--- config.mk ---
export PLATFORM = asap7
export DESIGN_NAME = fxp_mac_flat
export DESIGN_NICKNAME = d
export VERILOG_FILES = /design/src/rtl/fxp_pkg.sv /design/src/rtl/fxp_mac_if.sv /design/src/rtl/fxp_resize.sv /design/src/rtl/fxp_mac.sv /design/src/flat_wrapper.sv
export SDC_FILE = /design/constraint.sdc
export NUM_CORES = 1
export LEC_CHECK = 0
export BUFFER_PORTS_ARGS = -buffer_cell BUFx4_ASAP7_75t_R
export CAP_MARGIN = 20
export CORE_ASPECT_RATIO = 0.9
export CORE_MARGIN = 1
export CORE_UTILIZATION = 30
export CORNER = WC
export DETAILED_ROUTE_END_ITERATION = 8
export HOLD_SLACK_MARGIN = 12.0
export PLACE_DENSITY = 0.45
export SLEW_MARGIN = 20
export SYNTH_ARGS = -nofsm -noshare
export SYNTH_HDL_FRONTEND = slang
export SYNTH_SLANG_ARGS = --single-unit
--- constraint.sdc ---
# times in ps, capacitances in fF
create_clock -name clk -period 2790 [get_ports clk]
set_input_delay 139.5 -clock clk [delete_from_list [all_inputs] [get_ports clk]]
set_output_delay 139.5 -clock clk [all_outputs]
set_load 10 [all_outputs]
--- src/rtl/fxp_pkg.sv ---
// Shared widths, saturation constants and accumulator state for fixed-point blocks.
// Pure declarations: no logic, no latency.
// No flow control of its own; users handle backpressure.
package fxp_pkg;

  // Accumulator occupancy: EMPTY means the next term starts a fresh group.
  typedef enum logic {
    ACC_EMPTY = 1'b0,
    ACC_RUN   = 1'b1
  } acc_state_e;

  localparam int SAT_MAXW = 64;

  // Full-precision product width.
  function automatic int calc_wp(input int wi1, input int wf1, input int wi2, input int wf2);
    return wi1 + wf1 + wi2 + wf2;
  endfunction

  // Fraction bits of the full-precision product.
  function automatic int calc_fp(input int wf1, input int wf2);
    return wf1 + wf2;
  endfunction

  // Accumulator width including guard bits.
  function automatic int calc_wa(input int wp, input int acc_g);
    return wp + acc_g;
  endfunction

  // Largest positive w-bit two's complement value (0 then all 1s).
  function automatic logic [SAT_MAXW-1:0] sat_max(input int w);
    return (SAT_MAXW'(1) << (w - 1)) - SAT_MAXW'(1);
  endfunction

  // Most negative w-bit two's complement value (1 then all 0s).
  function automatic logic [SAT_MAXW-1:0] sat_min(input int w);
    return SAT_MAXW'(1) << (w - 1);
  endfunction

endpackage

--- src/rtl/fxp_mac_if.sv ---
// Operand/result handshake bundle for the fixed-point MAC.
// Wires only, no latency.
// valid/ready on both sides; master drives operands and out_ready.
interface fxp_mac_if #(
  parameter int W1 = 9,
  parameter int W2 = 10,
  parameter int WO = 19
);
  logic          in_valid;
  logic          in_ready;
  logic [W1-1:0] in1;
  logic [W2-1:0] in2;
  logic          in_last;
  logic          out_valid;
  logic          out_ready;
  logic [WO-1:0] out;
  logic          OVF;

  modport master (
    output in_valid, in1, in2, in_last, out_ready,
    input  in_ready, out_valid, out, OVF
  );

  modport slave (
    input  in_valid, in1, in2, in_last, out_ready,
    output in_ready, out_valid, out, OVF
  );
endinterface

--- src/rtl/fxp_resize.sv ---
// Resize a signed Q(.FP) value to Q(WIO.WFO): pad/drop fraction, saturate integer part.
// Combinational, zero latency.
// No flow control. Optional FXP_MAC_ROUND_EN: round half up before dropping LSBs.
module fxp_resize
  import fxp_pkg::*;
#(
  parameter int WA  = 23,
  parameter int FP  = 7,
  parameter int WIO = 12,
  parameter int WFO = 7
) (
  input  logic signed [WA-1:0]      val_i,
  output logic [WIO+WFO-1:0]        val_o,
  output logic                      sat_o
);
  localparam int WO  = WIO + WFO;
  localparam int PAD = (WFO > FP) ? (WFO - FP) : 0;
  // Two spare bits absorb the rounding carry so it is never lost before the range check.
  localparam int WW0 = WA + PAD + 2;
  localparam int WW  = (WW0 > WO + 1) ? WW0 : (WO + 1);

  logic signed [WW-1:0] ext;
  logic signed [WW-1:0] scaled;
  logic [WW-WO:0]       upper;

  assign ext = WW'(val_i);

  if (WFO >= FP) begin : g_pad
    assign scaled = ext <<< (WFO - FP);
  end else begin : g_drop
    localparam int D = FP - WFO;
`ifdef FXP_MAC_ROUND_EN
    logic signed [WW-1:0] biased;
    assign biased = ext + (WW'(1) <<< (D - 1));
    assign scaled = biased >>> D;
`else
    // Arithmetic shift truncates toward -inf.
    assign scaled = ext >>> D;
`endif
  end

  // Value fits when every bit above the output sign bit repeats the sign.
  assign upper = scaled[WW-1:WO-1];
  assign sat_o = ~((&upper) | ~(|upper));

  // Pass the fitting value, otherwise clamp toward the sign of the true value.
  always_comb begin
    val_o = scaled[WO-1:0];
    if (sat_o) begin
      val_o = scaled[WW-1] ? WO'(sat_min(WO)) : WO'(sat_max(WO));
    end
  end

endmodule

--- src/rtl/fxp_mac.sv ---
// Signed fixed-point multiply-accumulate; one resized, saturated result per in_last group.
// Latency: last term accepted at edge k -> out_valid after edge k+1; 1 term/cycle.
// Backpressure: pending result not taken freezes the whole pipe and drops in_ready. Macro: FXP_MAC_ROUND_EN.
module fxp_mac
  import fxp_pkg::*;
#(
  parameter int WI1   = 5,
  parameter int WF1   = 4,
  parameter int WI2   = 7,
  parameter int WF2   = 3,
  parameter int WIO   = 12,
  parameter int WFO   = 7,
  parameter int ACC_G = 4
) (
  input  logic        clk,
  input  logic        rst,
  fxp_mac_if.slave    bus
);
  localparam int W1 = WI1 + WF1;
  localparam int W2 = WI2 + WF2;
  localparam int WP = calc_wp(WI1, WF1, WI2, WF2);
  localparam int FP = calc_fp(WF1, WF2);
  localparam int WA = calc_wa(WP, ACC_G);
  localparam int WO = WIO + WFO;

  logic                 stall;
  logic                 in_fire;
  logic signed [W1-1:0] op1;
  logic signed [W2-1:0] op2;

  // Stage 1 registers.
  logic signed [WP-1:0] p1_q, p1_d;
  logic                 v1_q, v1_d;
  logic                 last1_q, last1_d;

  // Stage 2 / accumulator / output registers.
  acc_state_e           state_q, state_d;
  logic signed [WA-1:0] acc_q, acc_d;
  logic                 acc_ovf_q, acc_ovf_d;
  logic [WO-1:0]        out_q, out_d;
  logic                 ovf_q, ovf_d;
  logic                 out_vld_q, out_vld_d;

  logic signed [WA-1:0] base;
  logic signed [WA-1:0] addend;
  logic signed [WA-1:0] sum;
  logic                 ovf_now;
  logic [WO-1:0]        fmt_val;
  logic                 fmt_sat;

  assign stall        = out_vld_q & ~bus.out_ready;
  assign bus.in_ready = ~stall;
  assign in_fire      = bus.in_valid & ~stall;

  assign op1 = bus.in1;
  assign op2 = bus.in2;

  assign addend  = WA'(p1_q);
  assign base    = (state_q == ACC_EMPTY) ? '0 : acc_q;
  assign sum     = base + addend;
  // Two same-signed operands producing a differently signed sum wrapped.
  assign ovf_now = (base[WA-1] == addend[WA-1]) && (sum[WA-1] != base[WA-1]);

  fxp_resize #(
    .WA  (WA),
    .FP  (FP),
    .WIO (WIO),
    .WFO (WFO)
  ) u_resize (
    .val_i (sum),
    .val_o (fmt_val),
    .sat_o (fmt_sat)
  );

  // Stage 1 next state: capture the full-precision product of an accepted term.
  always_comb begin
    p1_d    = p1_q;
    v1_d    = v1_q;
    last1_d = last1_q;
    if (!stall) begin
      v1_d = in_fire;
      if (in_fire) begin
        p1_d    = WP'(op1) * WP'(op2);
        last1_d = bus.in_last;
      end
    end
  end

  // Stage 2 next state: accumulate, or close the group and present the result.
  always_comb begin
    state_d   = state_q;
    acc_d     = acc_q;
    acc_ovf_d = acc_ovf_q;
    out_d     = out_q;
    ovf_d     = ovf_q;
    out_vld_d = out_vld_q;
    if (!stall) begin
      // Either nothing was pending or it was just taken; reload below if a group closes.
      out_vld_d = 1'b0;
      if (v1_q) begin
        if (last1_q) begin
          out_d     = fmt_val;
          ovf_d     = fmt_sat | acc_ovf_q | ovf_now;
          out_vld_d = 1'b1;
          acc_d     = '0;
          acc_ovf_d = 1'b0;
          state_d   = ACC_EMPTY;
        end else begin
          acc_d     = sum;
          acc_ovf_d = acc_ovf_q | ovf_now;
          state_d   = ACC_RUN;
        end
      end
    end
  end

  // State registers; reset discards any partial group and pending result.
  always_ff @(posedge clk) begin
    if (rst) begin
      p1_q      <= '0;
      v1_q      <= 1'b0;
      last1_q   <= 1'b0;
      state_q   <= ACC_EMPTY;
      acc_q     <= '0;
      acc_ovf_q <= 1'b0;
      out_q     <= '0;
      ovf_q     <= 1'b0;
      out_vld_q <= 1'b0;
    end else begin
      p1_q      <= p1_d;
      v1_q      <= v1_d;
      last1_q   <= last1_d;
      state_q   <= state_d;
      acc_q     <= acc_d;
      acc_ovf_q <= acc_ovf_d;
      out_q     <= out_d;
      ovf_q     <= ovf_d;
      out_vld_q <= out_vld_d;
    end
  end

  assign bus.out_valid = out_vld_q;
  assign bus.out       = out_q;
  assign bus.OVF       = ovf_q;

endmodule

--- src/flat_wrapper.sv ---
// flat-port wrapper written by rule: the top's interface ports become plain ports
module fxp_mac_flat import fxp_pkg::*;
#(
  parameter int WI1   = 5,
  parameter int WF1   = 4,
  parameter int WI2   = 7,
  parameter int WF2   = 3,
  parameter int WIO   = 12,
  parameter int WFO   = 7,
  parameter int ACC_G = 4
)
  (clk, rst, bus_in_valid, bus_in1, bus_in2, bus_in_last, bus_out_ready, bus_in_ready, bus_out_valid, bus_out, bus_OVF);
  fxp_mac_if #(.W1((9)), .W2((10)), .WO((19))) bus_i ();
  input  logic clk;
  input  logic rst;
  input wire logic [$bits(bus_i.in_valid)-1:0] bus_in_valid;
  input wire logic [$bits(bus_i.in1)-1:0] bus_in1;
  input wire logic [$bits(bus_i.in2)-1:0] bus_in2;
  input wire logic [$bits(bus_i.in_last)-1:0] bus_in_last;
  input wire logic [$bits(bus_i.out_ready)-1:0] bus_out_ready;
  output wire logic [$bits(bus_i.in_ready)-1:0] bus_in_ready;
  output wire logic [$bits(bus_i.out_valid)-1:0] bus_out_valid;
  output wire logic [$bits(bus_i.out)-1:0] bus_out;
  output wire logic [$bits(bus_i.OVF)-1:0] bus_OVF;
  assign bus_i.in_valid = bus_in_valid;
  assign bus_i.in1 = bus_in1;
  assign bus_i.in2 = bus_in2;
  assign bus_i.in_last = bus_in_last;
  assign bus_i.out_ready = bus_out_ready;
  assign bus_in_ready = bus_i.in_ready;
  assign bus_out_valid = bus_i.out_valid;
  assign bus_out = bus_i.out;
  assign bus_OVF = bus_i.OVF;
  fxp_mac #(.WI1(WI1), .WF1(WF1), .WI2(WI2), .WF2(WF2), .WIO(WIO), .WFO(WFO), .ACC_G(ACC_G)) u_core (.clk(clk), .rst(rst), .bus(bus_i));
endmodule
==> results of run 1 <==
==> cells in the final DEF, fill, tap and decap left out, types with 3 or more instances in the layout <==
cell type,synthesis,routed
AND2x2,131,131
AND3x1,17,17
AND4x1,9,9
AND5x1,3,3
AO21x1,40,40
AO221x1,3,3
AO22x1,6,6
AO32x1,17,17
AOI211x1,13,13
AOI21x1,7,7
BUFx10,0,3
BUFx2,75,8
BUFx4,1,54
DFFHQNx1,67,66
FAx1,72,72
INVx1,159,158
MAJx2,22,22
NAND2x1,42,42
NOR2x1,49,49
OA211x2,23,23
OA21x2,30,30
OAI21x1,10,10
OAI22x1,22,22
OR2x2,34,34
OR3x1,35,35
OR4x1,6,6
XNOR2x2,78,78
XOR2x2,15,15
==> final timing paths <==
path                  startpoint                end  slack (ps)  cells past startpoint
hold / removal    u_core.bus.OVF     u_core.bus.OVF          90                      1
hold reg to reg   u_core.bus.OVF     u_core.bus.OVF          90                      1
setup reg to reg  u_core.state_q  u_core.bus.out[6]        1493                     22
setup / recovery      bus_in1[8]    u_core.p1_q[17]        1423                     23
==> worst reg2reg max path: cells and delay by family (launching register included) <==
kind	cells	stage delay, ps
AOI/OAI and AO/OA	9	489
adders and majority gates	4	188
buffers and inverters	2	66
and+or+nand+nor	7	374
DFF	1	176
==> metal layers <==
| layer | vias up | global-route usage, % | wire length [um] |
|---|---|---|---|
| M6 | 0 | 0 | 0 |
| M5 | 0 | 1.06 | 25 |
| M2 | 4306 | 15.2 | 1080 |
| M7 | - | 0 | 0 |
| M3 | 233 | 10.8 | 1010 |
| M4 | 25 | 0.937 | 88 |
| M1 | 3012 | - | - |
==> flip-flops by register name (all words and copies together), names as in the netlist <==
signal,count
u_core.acc_ovf_q,1
u_core.last1_q,1
u_core.state_q,1
u_core.bus.OVF,1
u_core.p1_q,19
u_core.acc_q,23
u_core.v1_q,1
u_core.bus.out,19
u_core.bus.out_valid,1
==> report_power, final <==
| group | total, W | leakage, nW | internal, W | switching (W) |
|---|---|---|---|---|
| Clock | 0.0000173 | 32.3 | 0.00000888 | 0.00000838 |
| Combinational | 0.000136 | 1220 | 0.0000737 | 0.0000610 |
| Sequential | 0.0000326 | 178 | 0.0000279 | 0.00000455 |
==> cell families (layout without fill, tap and decap cells) <==
family	Yosys count	after routing	share of synthesized area, %
AND/OR/NAND/NOR	329	329	25.0
adder cells (fa/ha/maj)	94	94	15.0
AO/OA/AOI/OAI	180	180	18.4
buffers and inverters	245	226	11.7
flip-flops	67	67	16.7
XOR/XNOR	95	95	13.1
==> through the flow <==
step / hold slack, ps / total power (W) / setup WS [ps] / area, um^2
4_1_cts: 91.1 / 0.000188 / 1420 / 121
2_1_floorplan: 86.1 / 0.000164 / 1378 / 117
3_5_place_dp: 90.2 / 0.000171 / 1314 / 119
3_3_place_gp: 89.7 / 0.000171 / 1335 / 119
5_1_grt: 94.8 / 0.000195 / 1361 / 121
6_report: 90.5 / 0.000186 / 1423 / 121
==> layout make-up <==
cell class | count | area share (%)
Multi-Input combinational cell | 698 | 69.1
Sequential cell | 67 | 16.1
Inverter | 159 | 5.76
Timing Repair Buffer | 51 | 4.15
Tap cell | 138 | 3.32
Clock buffer | 14 | 1.38
Clock inverter | 2 | 0.144
==> metrics.csv, run 1 <==
metric,value,unit
status,finished clean,
worst vdd ir,0.000525,V
crit path launch type,input port,
GP Congestion,0.521,
first-pass GRT wire length,3610,um
Worst setup EP type,flip-flop,
area taken by multi-input logic gates,83.7,um^2
Total Routed Length,2200,um
post-CTS setup buffer count,0,
post-cts repair resize count,0,
CTS tree,done,
number of max-cap violations,0,
IO Port Bufs,45,
"area leader, netlist",DFFHQNx1,
Post-synth top cells,"INVx1, AND2x2, XNOR2x2, BUFx2, FAx1",
f_max,732,MHz
Fin. Hold Viols,0,
Area contributors post-synth,"DFFHQNx1, FAx1, XNOR2x2",
ANT cells,0,
CTS Root Cell,BUFx4,
Final Cycle Share,49.0,%
WS Path Type,input port to flip-flop,
Initial Utilization,30.3,%
die area,473,um^2
FF+latch area,19.6,um^2
die span in x,22.8,um
"Max FO, Critical Path",11,
syn_area_per_cell,0.116,um^2
total gr overflow,0,
sequential element share of the synthesized area,16.7,%
dpl cells,1113,
sequence of cells on the critical path,"BUFx4, INVx1, NOR2x1, FAx1, INVx1, FAx1, INVx1, FAx1, INVx1, FAx1, FAx1, INVx1, OA21x2, OR3x1, AO32x1, AND5x1, AO211x2, OA211x2, OR4x1, AND4x1, OA22x2, XNOR2x2, OA211x2",
post-route ant nets,0,
Worst-Margin Slew,222,ps
cell area after synthesis,117,um^2
Die H,20.7,um
vias,7576,
Fill cells,1881,
CP max stage cell,FAx1,
H-tree depth,3,
1st-iter DRT viols,166,
RSZ-0062 raised after global routing,no,
HPWL after DPL,1720,um
DRC Markers,0,
synth warn,1,
All-Layer GR Usage,5.76,%
CTS Buf Count,9,
NumNets Final,1082,
Worst-path clk slew,35,ps
Slew headroom,30.7,%
largest net degree at the start of global routing,44,
CP bufs+invs,6,
PwrDens,1530,nW/um^2
Ports,46,
routed len/inst,1.95,um
Crit path max-delay family,adder cells,
CP peak stage delay,134,ps
Syn Nets,1106,
Syn Inst Count,1010,
Synth Flop Type,DFFHQNx1,
Unique masters post-synth,41,
Max Root-Sink Buffers,2,
setup violators final,0,
vias in the first global route,7145,
"FFs w/ async S/R, synth",0,%
Worst-Skew Late Latency,93,ps
post-synth top area share,16.7,%
Layout Area Growth over Synthesis,3.59,%
Slew Limit Fails,0,
Hold Path Class,flip-flop to flip-flop,
"non-filler cells, final",1129,
Via density,6.71,
hold buffer count at CTS,0,
Worst Skew,6.44,ps
flop and latch count out of synthesis,67,
CORE AREA,386,um^2
top-count cell post-synth,INVx1,
critical path arrival,1435,ps
CP required,2859,ps
First-pass DRT Iterations,3,
share of layout cells above drive strength 1,41.3,%
Leak,1430,nW
clock sink total,67,
setup TNS,0,ps
minimum clock period,1367,ps
num rows,69,
"Core Util, Final",31.3,%
No activity file was read; power rests on OpenSTA's default activity.
==> run 2: changes to the inputs <==
--- a/config.mk
+++ b/config.mk
@@ -13,7 +13,7 @@
 export CORNER = WC
 export DETAILED_ROUTE_END_ITERATION = 8
 export HOLD_SLACK_MARGIN = 12.0
-export PLACE_DENSITY = 0.45
+export PLACE_DENSITY = 0.47
 export SLEW_MARGIN = 20
 export SYNTH_ARGS = -nofsm -noshare
 export SYNTH_HDL_FRONTEND = slang
==> constraint.sdc (replaced) <==
# times in ps, capacitances in fF
create_clock -name clk -period 1223 [get_ports clk]
set_input_delay 61.15 -clock clk [delete_from_list [all_inputs] [get_ports clk]]
set_output_delay 61.15 -clock clk [all_outputs]
set_load 10 [all_outputs]
==> metrics.csv, run 2 (synthesis results as in run 1) <==
metric,value,unit
status,finished clean,
number of max-cap violations,0,
Ports,46,
H-tree depth,3,
final non-filler cell area,124,um^2
vias,7645,
Critical Path Stages,24,
reg2reg path depth,24,
Fill cells,1850,
CP peak stage delay,112,ps
NumNets Final,1109,
setup violators final,0,
"most common cell after layout, fill and taps aside",INVx1,
"non-filler cells, final",1156,
routed len/inst,1.90,um
Tot Pwr,0.000431,W
placed cell area,121,um^2
first-pass GRT wire length,3590,um
worst vdd ir,0.00117,V
Worst setup startpoint,u_core.state_q,
Initial Utilization,30.3,%
Worst-Skew Late Latency,94,ps
M4 wire length,93,um
Leak,1480,nW
die span in x,22.8,um
worst flop-to-flop path startpoint,u_core.state_q,
Total Routed Length,2190,um
CP required,1294,ps
M2 wire length,1100,um
Slew headroom,30.9,%
Worst-path clk slew,38,ps
critical path arrival,1225,ps
share of layout cells above drive strength 1,42.9,%
Routed M3 length,969,um
post-route ant nets,0,
Layout Area Growth over Synthesis,5.70,%
Setup WS pre-CTS,-7.63,ps
RSZ-0062 raised after global routing,no,
worst setup path endpoint,u_core.bus.out[11],
Worst-Margin Slew,221,ps
clock sink total,67,
HPWL after DPL,1740,um
post-cts repair resize count,0,
1st-iter DRT viols,191,
GP Congestion,0.525,
die area,473,um^2
dpl cells,1136,
crit path launch type,flip-flop,
IO Port Bufs,45,
ANT cells,0,
Biggest register,u_core.acc_q,
Crit path max-delay family,compound AO/OA/AOI/OAI gates,
largest net degree at the start of global routing,44,
CORE AREA,386,um^2
Worst setup EP type,flip-flop,
Max Root-Sink Buffers,2,
CP max stage cell,DFFHQNx2,
minimum clock period,1154,ps
CTS Root Cell,BUFx4,
All-Layer GR Usage,5.70,%
DRC Markers,0,
flop-to-flop setup slack,69,ps
num rows,69,
First-pass DRT Iterations,4,
most frequent cells in the layout,"INVx1, AND2x2, XNOR2x2",
Final Cycle Share,94.4,%
vias in the first global route,7041,
Hold Path Class,input port to flip-flop,
PwrDens,3480,nW/um^2
sequence of cells on the critical path,"OR3x1, FAx1, INVx1, FAx1, INVx1, AO221x1, OA221x2, AOI21x1, OR2x2, FAx1, BUFx2, NAND2x1, AOI22x1, OAI22x1, AND4x1, OA211x2, AOI21x1, AO21x1, AND2x2, XOR2x2, AND4x1, AO33x2, BUFx6f, AO32x1",
WS Path Type,flip-flop to flip-flop,
CP bufs+invs,4,
Slew Limit Fails,0,
f_max,866,MHz
Final Worst Setup Slack,68.5,ps
total gr overflow,0,
Die H,20.7,um
CTS tree,done,
Via density,6.61,
Largest register FFs,23,
"Max FO, Critical Path",19,
reg-to-reg endpoint,u_core.bus.out[11],
Fin. Hold Viols,0,
CTS Buf Count,9,
Worst Skew,7.33,ps
"most used cell, CP",FAx1,
-- run 2: changes by cell type in the layout (fill, tap and decap cells not counted), sizes merged --
cell	change
INV	+2
BUF	+25
-- run 2: area by class of cell --
class                   count  area, um^2  area share, %
clock buffers              12        1.53           1.24
clock inverters             4       0.350          0.283
inverters                 159        6.97           5.64
multi-input cells         698        83.8           67.9
flip-flops and latches     67        19.6           15.8
well taps                 138        4.02           3.26
repair buffers             78        7.29           5.90
-- run 2: how the worst min path moves through the flow --
stage | startpoint | endpoint | slack, ps | cells past startpoint
floorplan | bus_in_valid | u_core.p1_q[18] | 84 | 2
global placement | u_core.bus.OVF | u_core.bus.OVF | 90 | 1
detailed placement | u_core.bus.OVF | u_core.bus.OVF | 90 | 1
CTS | rst | u_core.p1_q[18] | 19 | 2
global route | rst | u_core.p1_q[18] | 17 | 2
finish | rst | u_core.p1_q[18] | 23 | 2
-- run 2: metal layers --
metal / vias up / share of wire [%] / GRT usage, %
M1: 3068 / - / -
M2: 4315 / 50 / 15.6
M3: 239 / 44 / 10.3
M4: 23 / 4.2 / 0.889
M5: 0 / 1.1 / 1.05
M6: 0 / 0 / 0
M7: - / 0 / 0
-- run 2: metrics by stage --
stage               utilization [%]  hold slack (ps)  TNS [ps]
global route                   32.0             17.4         0
floorplan                         -             84.0     -1197
CTS                            31.8             19.5         0
finish                         32.0             22.9         0
detailed placement             31.3             89.9     -10.9
global placement               31.3             89.9     -3.10
-- run 2: report_power, final --
group          switching [W]  leakage, nW  internal [W]
sequential         0.0000106          178     0.0000636
combinational       0.000140         1270      0.000175
clock              0.0000203         33.2     0.0000197
total               0.000171         1480      0.000258
-- run 2: repair_timing --
action | 4_1_cts | 5_1_grt
endpoints found under the hold margin | 0 | 0
hold buffers | 0 | 0
setup buffers | 0 | 2
endpoints found under the setup margin | 0 | 19
==> run 3: changes to the inputs <==
--- a/config.mk
+++ b/config.mk
@@ -13,7 +13,7 @@
 export CORNER = WC
 export DETAILED_ROUTE_END_ITERATION = 8
 export HOLD_SLACK_MARGIN = 12.0
-export PLACE_DENSITY = 0.47
+export PLACE_DENSITY_LB_ADDON = 0.08
 export SLEW_MARGIN = 20
 export SYNTH_ARGS = -nofsm -noshare
 export SYNTH_HDL_FRONTEND = slang
==> constraint.sdc (replaced) <==
# times in ps, capacitances in fF
create_clock -name clk -period 940 [get_ports clk]
set_input_delay 47 -clock clk [delete_from_list [all_inputs] [get_ports clk]]
set_output_delay 47 -clock clk [all_outputs]
set_load 10 [all_outputs]
==> metrics.csv, run 3 (synthesis results as in run 1) <==
metric,value,unit
Leak,1790,nW
first-pass GRT wire length,3990,um
HPWL after DPL,1970,um
Worst setup EP type,flip-flop,
status,"finished, violations left",
die area,473,um^2
Layout Area Growth over Synthesis,19.2,%
CORE AREA,386,um^2
Die H,20.7,um
First-pass DRT Iterations,3,
most frequent cells in the layout,"INVx1, BUFx2, AND2x2",
Final Cycle Share,120,%
largest net degree at the start of global routing,39,
Slew Limit Fails,0,
Via density,6.44,
"Core Util, Final",36.1,%
PwrDens,4620,nW/um^2
Fin. Hold Viols,0,
crit path launch type,flip-flop,
IO Port Bufs,45,
"Max FO, Critical Path",19,
ANT cells,0,
worst vdd ir,0.00195,V
post-route ant nets,0,
Hold Path Class,input port to flip-flop,
CTS Root Cell,BUFx4,
Largest register FFs,23,
setup violators final,29,
number of max-cap violations,0,
final non-filler cell area,139,um^2
share of layout cells above drive strength 1,50.7,%
1st-iter DRT viols,158,
setup TNS,-4309,ps
Worst-Margin Slew,229,ps
Total Routed Length,2450,um
Final Worst Setup Slack,-187,ps
"most common cell after layout, fill and taps aside",INVx1,
WHS,24.4,ps
CTS Buf Count,9,
f_max,887,MHz
placed cell area,132,um^2
clock sink total,67,
num rows,69,
routed len/inst,1.87,um
M3 Usage GRT,12.6,%
minimum clock period,1127,ps
Initial Utilization,30.3,%
Fill cells,1979,
NumNets Final,1259,
die span in x,22.8,um
failing checks,negative setup slack,
All-Layer GR Usage,6.32,%
Slew headroom,28.3,%
vias,8410,
GR M2 Demand/Resource,15.8,%
Biggest register,u_core.acc_q,
CTS tree,done,
Worst-path clk slew,35,ps
H-tree depth,3,
Worst-Skew Late Latency,96,ps
Worst Skew,7.33,ps
total gr overflow,0,
busiest grt layer,M2,
Max Root-Sink Buffers,2,
CP required,1013,ps
DRC Markers,0,
M4 Resource Use GR,1.02,%
Setup WS pre-CTS,-239,ps
WS Path Type,flip-flop to flip-flop,
RSZ-0062 raised after global routing,yes,
Ports,46,
vias in the first global route,8115,
critical path arrival,1200,ps
GP Congestion,0.543,
run 3: cell count changes in the layout (fill, tap and decap cells not counted), moves of 2 or more:
cell	before	now
BUFx4f	0	5
BUFx6f	2	17
BUFx4	54	36
BUFx12f	0	12
BUFx2	29	139
BUFx3	1	28
INVx5	2	0
AND2x2	131	115
NOR2x1	49	47
INVx1	158	156
BUFx10	4	2
AND2x4	0	16
NOR2x2	0	2
run 3: metal layers:
metal / share of wire (%) / up-vias / wire [um]
M3: 48 / 194 / 1180
M5: 2.0 / 0 / 48
M1: - / 3366 / -
M2: 46 / 4791 / 1140
M6: 0 / 0 / 0
M7: 0 / - / 0
M4: 3.1 / 59 / 75
run 3: final timing paths:
kind | startpoint | endpoint | slack, ps | depth (start not counted)
max | u_core.state_q | u_core.bus.out[8] | -187 | 23
min | bus_out_ready | u_core.bus.out_valid | 24 | 3
max reg2reg | u_core.state_q | u_core.bus.out[8] | -187 | 23
min reg2reg | u_core.bus.OVF | u_core.bus.OVF | 90 | 1
run 3: layout make-up:
cell class	count	area [um^2]	area share [%]
Clock buffer	12	1.68	1.20
Timing Repair Buffer	228	21.6	15.5
Tap cell	138	4.02	2.89
Clock inverter	4	0.335	0.241
Multi-Input combinational cell	698	85.1	61.1
Sequential cell	67	19.6	14.0
Inverter	159	7.03	5.04
run 3: power by group:
group           total, W  internal (W)  leakage (nW)  switching, W
combinational   0.000492      0.000289          1570      0.000201
sequential     0.0000970     0.0000827           178     0.0000141
clock          0.0000552     0.0000285          36.2     0.0000267
run 3: per-stage QoR:
| stage | total power, W | cells |
|---|---|---|
| after CTS | 0.000646 | 1299 |
| final | 0.000644 | 1306 |
| after detailed placement | 0.000578 | 1265 |
| after global placement | 0.000579 | 1265 |
| after global routing | 0.000675 | 1306 |
| after floorplan | 0.000492 | 1010 |
run 3: critical path, stage by stage (launching register included):
cell and delay (ps):
DFFHQNx2 108, OR3x1 62, FAx1 36, INVx1 30
FAx1 60, INVx1 38, AO221x1 53, OA221x2 60
AOI21x1 25, OR2x2 39, FAx1 31, OR2x2 45
MAJx2 44, OAI22x1 26, AND4x1 57, OA211x2 52
AOI21x1 26, AO21x1 46, AND2x2 39, XOR2x2 52
AND4x1 45, AO33x2 47, BUFx6f 35, AO32x1 42
run 3: timing repair:
action,in CTS,in global routing
setup endpoints to repair,31,32
setup buffers,17,8
pin swaps,63,37
hold buffers,2,0
endpoints found under the hold margin,2,0
resized for setup,66,13
